### src/rtl/rv32i_alu_pkg.sv
// Shared RV32I datapath types: machine word and ALU operation encoding.
package rv32i_types;

  localparam int XLEN = 32;

  typedef logic [XLEN-1:0] rv32i_word;

  // Encoding is fixed by the decoder and must not be reordered.
  typedef enum logic [2:0] {
    alu_add = 3'b000,
    alu_sll = 3'b001,
    alu_sra = 3'b010,
    alu_sub = 3'b011,
    alu_xor = 3'b100,
    alu_srl = 3'b101,
    alu_or  = 3'b110,
    alu_and = 3'b111
  } alu_ops;

endpackage

### src/rtl/rv32i_alu_shifter.sv
// Barrel shifter for the execute stage: left logical, right logical or right arithmetic.
module rv32i_shifter #(
  parameter int WIDTH = 32,
  parameter int SHW   = $clog2(WIDTH)
) (
  input  logic [WIDTH-1:0] data,
  input  logic [SHW-1:0]   shamt,
  input  logic             left,
  input  logic             arith,
  output logic [WIDTH-1:0] result
);

  always_comb begin
    result = '0;
    if (left) begin
      result = data << shamt;
    end else if (arith) begin
      result = $signed(data) >>> shamt;
    end else begin
      result = data >> shamt;
    end
  end

endmodule

### src/rtl/rv32i_alu.sv
// RV32I execute-stage ALU: combinational result f plus an enabled pipeline register f_q.
module rv32i_alu
  import rv32i_types::*;
#(
  parameter int WIDTH = 32
) (
  input  logic             clk,
  input  logic             rst_n,
  input  alu_ops           aluop,
  input  logic [WIDTH-1:0] a,
  input  logic [WIDTH-1:0] b,
  input  logic             en,
  output logic [WIDTH-1:0] f,
  output logic [WIDTH-1:0] f_q
);

  localparam int SHW = $clog2(WIDTH);

  logic [WIDTH-1:0] shift_result;
  logic             shift_left;
  logic             shift_arith;

  assign shift_left  = (aluop == alu_sll);
  assign shift_arith = (aluop == alu_sra);

  // Only the low shift-amount bits of b steer the shifter; upper bits are ignored.
  rv32i_shifter #(
    .WIDTH (WIDTH),
    .SHW   (SHW)
  ) u_shifter (
    .data   (a),
    .shamt  (b[SHW-1:0]),
    .left   (shift_left),
    .arith  (shift_arith),
    .result (shift_result)
  );

  always_comb begin
    f = '0;
    case (aluop)
      alu_add: f = a + b;
      alu_sll: f = shift_result;
      alu_sra: f = shift_result;
      alu_sub: f = a - b;
      alu_xor: f = a ^ b;
      alu_srl: f = shift_result;
      alu_or:  f = a | b;
      alu_and: f = a & b;
      // Reached only when aluop is X/Z in simulation; forces a clean zero.
      default: f = '0;
    endcase
  end

  always_ff @(posedge clk or negedge rst_n) begin
    if (!rst_n) begin
      f_q <= '0;
    end else if (en) begin
      f_q <= f;
    end
  end

endmodule

### config.mk
export PLATFORM = asap7
export DESIGN_NAME = rv32i_alu
export DESIGN_NICKNAME = d
export VERILOG_FILES = /design/src/rtl/rv32i_alu_pkg.sv /design/src/rtl/rv32i_alu_shifter.sv /design/src/rtl/rv32i_alu.sv
export SDC_FILE = /design/constraint.sdc
export NUM_CORES = 1
export LEC_CHECK = 0
export ABC_AREA = 0
export BUFFER_PORTS_ARGS = -buffer_cell BUFx2_ASAP7_75t_R
export CAP_MARGIN = 40
export CORE_ASPECT_RATIO = 1.2
export CORE_MARGIN = 2
export CORE_UTILIZATION = 35
export CORNER = TC
export CTS_BUF_LIST = BUFx4_ASAP7_75t_R BUFx8_ASAP7_75t_R
export DETAILED_ROUTE_END_ITERATION = 10
export HOLD_SLACK_MARGIN = 12.0
export PLACE_DENSITY = 0.56
export SYNTH_ARGS = -nofsm -noshare
export SYNTH_HDL_FRONTEND = slang
export SYNTH_HIERARCHICAL = 1
export SYNTH_MINIMUM_KEEP_SIZE = 0
export SYNTH_SLANG_ARGS = --single-unit
export TNS_END_PERCENT = 30
### constraint.sdc
# times in ps, capacitances in fF
create_clock -name clk -period 640 [get_ports clk]
set_input_delay 32 -clock clk [delete_from_list [all_inputs] [get_ports clk]]
set_output_delay 32 -clock clk [all_outputs]
set_load 5 [all_outputs]
==> out/results.txt, run 1 <==
Unique masters post-synth -> 53
CP max FO -> 22
Slew @ Worst Pin -> 186 ps
number of instances in the placed design -> 1877
grt M3 use -> 20.0%
GP Congestion -> 0.640
clock skew -> 0 ps
IO Count -> 134
worst path required time -> 608 ps
status -> completed
HP Class -> primary input to asynchronous set/reset pin
dpl hpwl -> 4.82 mm
root buf cell -> BUFx8
Port Buffer Count -> 133
fin cells -> 1885
row cnt -> 90
slowest stage delay, CP -> 54 ps
Final nets -> 1776
Area contributors post-synth -> OA211x2, AO21x1, OA21x2
crit path launch type -> primary input
via count -> 17100
worst path cell trace -> BUFx4, OR4x1, BUFx3, OR3x1, AND2x2, OR3x1, NOR2x1, AND4x2, AND5x1, AO32x1, AND2x2, AO31x2, OR2x2, BUFx2
ratio of cells with drive above 1 in the final layout -> 43.3%
Max VDD drop -> 0.00148 V
cell count after synthesis -> 1640
P per Cell Area -> 2960 mW/mm^2
DRT Pass-1 Iters -> 5
net switching power -> 267 uW
Clk network pwr share -> 10.6%
Post-DRT Antenna Nets -> 0
CTS Sinks -> 32
first-pass GRT wire length -> 8.58 mm
Overall Global Routing Usage -> 9.54%
commonest register cell after synthesis -> DFFASRHQNx1
Clock Pin Slew Worst Setup and Hold Paths -> 15 ps
internal power -> 288 uW
slowest CP cell -> AND4x2
final setup margin -> 49.9 ps
Core ar. -> 497 um^2
M4 global-route usage -> 2.30%
DIE HEIGHT -> 28.7 um
endpoints failing setup -> 0
ys async rst share -> 100%
Min Clock Period, post-route -> 590 ps
Final Power -> 555 uW
Rel. slew slack -> 42.0%
top cell type's share of synthesized area -> 9.60%
RSZ-0062 raised after global routing -> false
most used routing layer -> M2
area growth from synthesis to layout -> 5.67%
Vias/cell -> 9.05
synthesized flop and latch total -> 32
Reg with most FFs -> f_q
worst-skew pair later-pin latency -> 47 ps
ranking of synthesized cells by instance count -> AO21x1, OA211x2, OA21x2, BUFx2, INVx1
Final Hold Vio Count -> 0
Max clock buf depth -> 2
PostCTS Resize Cnt -> 0
Leak -> 0.140 uW
max reg flops -> 32
fmax -> 1690 MHz
Critical Path End Type -> primary output
final wirelength -> 5.97 mm
Switching Share -> 48.1%
grt total ovfl -> 0
Max Cap Viol -> 0
M3 wire length -> 2.92 mm
Seq pwr share -> 11.9%
Setup TNS -> 0 ps
routed wl M4 -> 649 um
Slew Limit Fails -> 0
combinational cell fraction of total power -> 77.5%
YS warnings -> 33
DRC errors left -> 0
worst reg2reg setup slack -> 513 ps
largest registers -> f_q (32)
worst slack, placed -> 55.2 ps
Initial Util -> 35.7%
WL M2 -> 2.15 mm
register area share after synthesis -> 6.84%
First DRT Iteration DRCs -> 465
ant diodes -> 0
post-synth top area cell -> OA211x2
die span in x -> 24.6 um
final core utilization -> 37.7%
most frequent cell after synthesis -> AO21x1
WL/cell -> 3.17 um
largest net degree at the start of global routing -> 109
H-tree levels -> 2
M2 usage -> 21.1%
Num CTS Buffers -> 5
Setup CP Type -> primary input to primary output
vias in the first global route -> 14500
final worst path period share -> 92.2%
die area -> 704 um^2
Avg Cell Area, Syn -> 0.108 um^2
synthesized area -> 177 um^2
CTS tree -> built
CP arrival -> 558 ps
-- per-layer routing --
| layer | up-vias | share of wire, % |
|---|---|---|
| M1 | 6195 | - |
| M5 | 0 | 4.3 |
| M6 | 0 | 0 |
| M7 | - | 0 |
| M3 | 1300 | 49 |
| M2 | 9412 | 36 |
| M4 | 155 | 11 |
-- metrics by stage --
step | cell area (um^2) | hold slack (ps)
floorplan | 179 | 10.8
global placement | 186 | 59.5
detailed placement | 186 | 59.5
CTS | 187 | 19.9
global route | 187 | 20.6
finish | 187 | 18.1
-- worst max-delay path: cells and delay by family --
family          cells  cell delay [ps]
simple gates        9              353
buf+inv             3              105
compound gates      2               57
-- worst paths after layout --
path                          from       to  depth (start not counted)
min in group clk                en  f_q[23]                          2
min reg2reg                f_q[14]  f_q[14]                          2
min                          rst_n  f_q[26]                          2
max                           b[0]    f[30]                         14
max reg2reg                f_q[29]  f_q[29]                          2
max in group asynchronous    rst_n   f_q[9]                          2
-- placed cells by master, fill, tap and decap left out, types with 25 or more instances in the layout --
| cell type | count |
|---|---|
| OR2x2 | 37 |
| OR3x1 | 97 |
| OAI21x1 | 40 |
| XOR2x2 | 36 |
| DFFASRHQNx1 | 32 |
| TIEHIx1 | 32 |
| OA21x2 | 127 |
| AND4x1 | 25 |
| AND2x2 | 94 |
| OR4x1 | 30 |
| NAND2x1 | 114 |
| BUFx2 | 133 |
| AOI21x1 | 32 |
| AO21x1 | 175 |
| INVx1 | 125 |
| OA211x2 | 146 |
| AND3x1 | 58 |
| XNOR2x2 | 32 |
| NOR2x1 | 52 |
-- power by group through the flow --
stage	logic [uW]	clock network, uW	registers [uW]
global placement	426	0	67.1
floorplan	350	0	66.6
finish	430	58.6	66.1
global route	445	61.7	66.8
CTS	428	59.3	66.3
detailed placement	427	0	67.2
-- kinds of logic after synthesis --
kind of cell             synth area share (%)
other                                  0.0247
adder cells (fa/ha/maj)                  1.82
flip-flops                               6.84
buffers and inverters                    9.37
AND/OR/NAND/NOR                          28.9
AO/OA/AOI/OAI                            46.0
XOR/XNOR                                 7.04
-- repair_timing --
| action | in CTS | in global routing |
|---|---|---|
| setup buffers | 0 | 0 |
| endpoints found under the hold margin | 11 | 0 |
| hold buffers | 1 | 0 |
-- cell type report --
| type | count | area [um^2] |
|---|---|---|
| repair buffers | 167 | 13.3 |
| clock buffers | 7 | 1.22 |
| multi-input cells | 1341 | 149 |
| flip-flops and latches | 32 | 12.1 |
| well taps | 180 | 5.25 |
| inverters | 126 | 5.53 |
| fillers | 2638 | 310 |
| tie cells | 32 | 1.40 |
No activity file was read; power rests on OpenSTA's default activity.
==> run 2, diff against run 1 <==
- GPL_TIMING_DRIVEN: not set -> 0
==> out/results.txt, run 2 (synthesis gave the netlist of run 1 again) <==
status -> completed
first-pass GRT wire length -> 9.95 mm (+16%)
final setup margin -> 27.0 ps (-22.9 ps)
M3 wire length -> 3.48 mm (+19%)
fin cells -> 1985 (+5.3%)
Reg with most FFs -> f_q
WL/cell -> 3.57 um (+13%)
Vias/cell -> 9.17 (+1.3%)
die span in x -> 24.6 um (unchanged)
critical path launch point -> aluop[1]
ratio of cells with drive above 1 in the final layout -> 46.5% (+3.1 points)
HP Class -> primary input to asynchronous set/reset pin
Max clock buf depth -> 2 (unchanged)
row cnt -> 90 (unchanged)
area of the multi-input gates -> 149 um^2 (unchanged)
worst-skew pair later-pin latency -> 48 ps (about the same)
Setup CP Type -> primary input to primary output
Overall Global Routing Usage -> 11.4% (+1.9 points)
grt total ovfl -> 0 (unchanged)
Min Clock Period, post-route -> 613 ps (+22.9 ps)
Num CTS Buffers -> 5 (unchanged)
Slew @ Worst Pin -> 154 ps (-31.7 ps)
DRT Pass-1 Iters -> 4 (-1)
CP arrival -> 581 ps (+23 ps)
DIE HEIGHT -> 28.7 um (unchanged)
crit path launch type -> primary input
vias in the first global route -> 15900 (+9.8%)
Critical Path End Type -> primary output
area growth from synthesis to layout -> 9.63%
endpoints failing setup -> 0 (unchanged)
GP Congestion -> 0.697 (+9.0%)
largest net degree at the start of global routing -> 33 (-70%)
Fill cells -> 2674 (+1.4%)
RR Endpoint -> f_q[30]
CTS Sinks -> 32 (unchanged)
largest registers -> f_q (32)
Setup Fix Bufs, Post-CTS -> 0 (unchanged)
most frequent cells in the layout -> BUFx2, AO21x1, OA211x2
Seq. cell area -> 12.1 um^2 (unchanged)
final wirelength -> 7.08 mm (+19%)
hold_buf cts -> 1 (unchanged)
Setup TNS -> 0 ps (unchanged)
DRC errors left -> 0 (unchanged)
worst path required time -> 608 ps (about the same)
dpl hpwl -> 5.99 mm (+24%)
Reg-to-Reg Start -> f_q[30]
P per Cell Area -> 2940 mW/mm^2 (-0.49%)
commonest non-fill, non-tap cell in the layout -> BUFx2
clock skew -> 0 ps (unchanged)
number of instances in the placed design -> 1977 (+5.3%)
fmax -> 1630 MHz (-3.7%)
Max Cap Viol -> 0 (unchanged)
H-tree levels -> 2 (unchanged)
max reg flops -> 32 (unchanged)
WL M2 -> 2.25 mm (+4.8%)
Post-DRT Antenna Nets -> 0 (unchanged)
routed wl M4 -> 878 um (+35%)
IO Count -> 134 (unchanged)
Max VDD drop -> 0.00145 V (-2.0%)
via count -> 18200 (+6.6%)
Clock Pin Slew Worst Setup and Hold Paths -> 14 ps (about the same)
Final Instance Area -> 194 um^2 (+3.7%)
root buf cell -> BUFx8
Final Hold Vio Count -> 0 (unchanged)
dpl cell area -> 193 um^2 (+3.8%)
Final nets -> 1876 (+5.6%)
Leak -> 0.147 uW (+5.0%)
worst-case reg-to-reg path depth -> 2 (unchanged)
First DRT Iteration DRCs -> 462 (-0.65%)
worst reg2reg setup slack -> 512 ps (about the same)
Port Buffer Count -> 126 (-5.3%)
PostCTS Resize Cnt -> 0 (unchanged)
ant diodes -> 0 (unchanged)
Core ar. -> 497 um^2 (unchanged)
Setup crit end -> f[28]
worst slack, placed -> 27.8 ps (-27.5 ps)
die area -> 704 um^2 (unchanged)
Initial Util -> 35.7% (unchanged)
CP max FO -> 10 (-55%)
Slew Limit Fails -> 0 (unchanged)
final core utilization -> 39.1% (+1.4 points)
RSZ-0062 raised after global routing -> false
final worst path period share -> 95.8% (+3.6 points)
CTS tree -> built
Rel. slew slack -> 51.9% (+9.9 points)
[run 2: per-stage QoR]
step / hold WS, ps / total power [uW]
floorplan: 10.8 / 416
global placement: 58.8 / 508
detailed placement: 58.8 / 511
CTS: 18.8 / 570
global route: 21.9 / 591
finish: 16.0 / 573
[run 2: per-layer routing]
layer	share of wire, %	track usage, %	vias to the layer above
M1	-	-	6396
M7	0.085	0.0946	-
M5	6.5	4.72	4
M3	49	24.3	1628
M2	32	22.9	9909
M6	0.042	0	2
M4	12	3.37	255
[run 2: cell type report]
cell class,instances,share of cell area [%]
clock buffers,7,0.630
flip-flops and latches,32,6.24
repair buffers,127,4.76
multi-input cells,1341,76.4
well taps,180,2.70
plain buffers,140,5.71
inverters,126,2.84
tie cells,32,0.720
[run 2: how the worst min path moves through the flow]
stage / cells after the start / end
final: 2 / f_q[24]
after global routing: 2 / f_q[24]
after CTS: 2 / f_q[24]
after detailed placement: 1 / f_q[24]
after global placement: 1 / f_q[26]
after floorplan: 0 / f_q[0]
[run 2: critical path: stages]
cell and delay (ps):
BUFx2 18, BUFx2 39, OA31x2 40, XOR2x2 32, FAx1 33, INVx1 18
OR2x2 25, OA31x2 27, MAJx2 30, AO221x1 40, AO21x1 36, AO221x1 47
AO21x1 45, AOI21x1 18, XNOR2x2 39, AO22x1 26, BUFx2 28
[run 2: power by group]
group / total [uW] / internal, uW / switching, uW / leakage (uW)
combinational: 448 / 196 / 252 / 0.140
clock: 58.4 / 36.9 / 21.5 / 0.00167
sequential: 66.3 / 60.8 / 5.45 / 0.00551
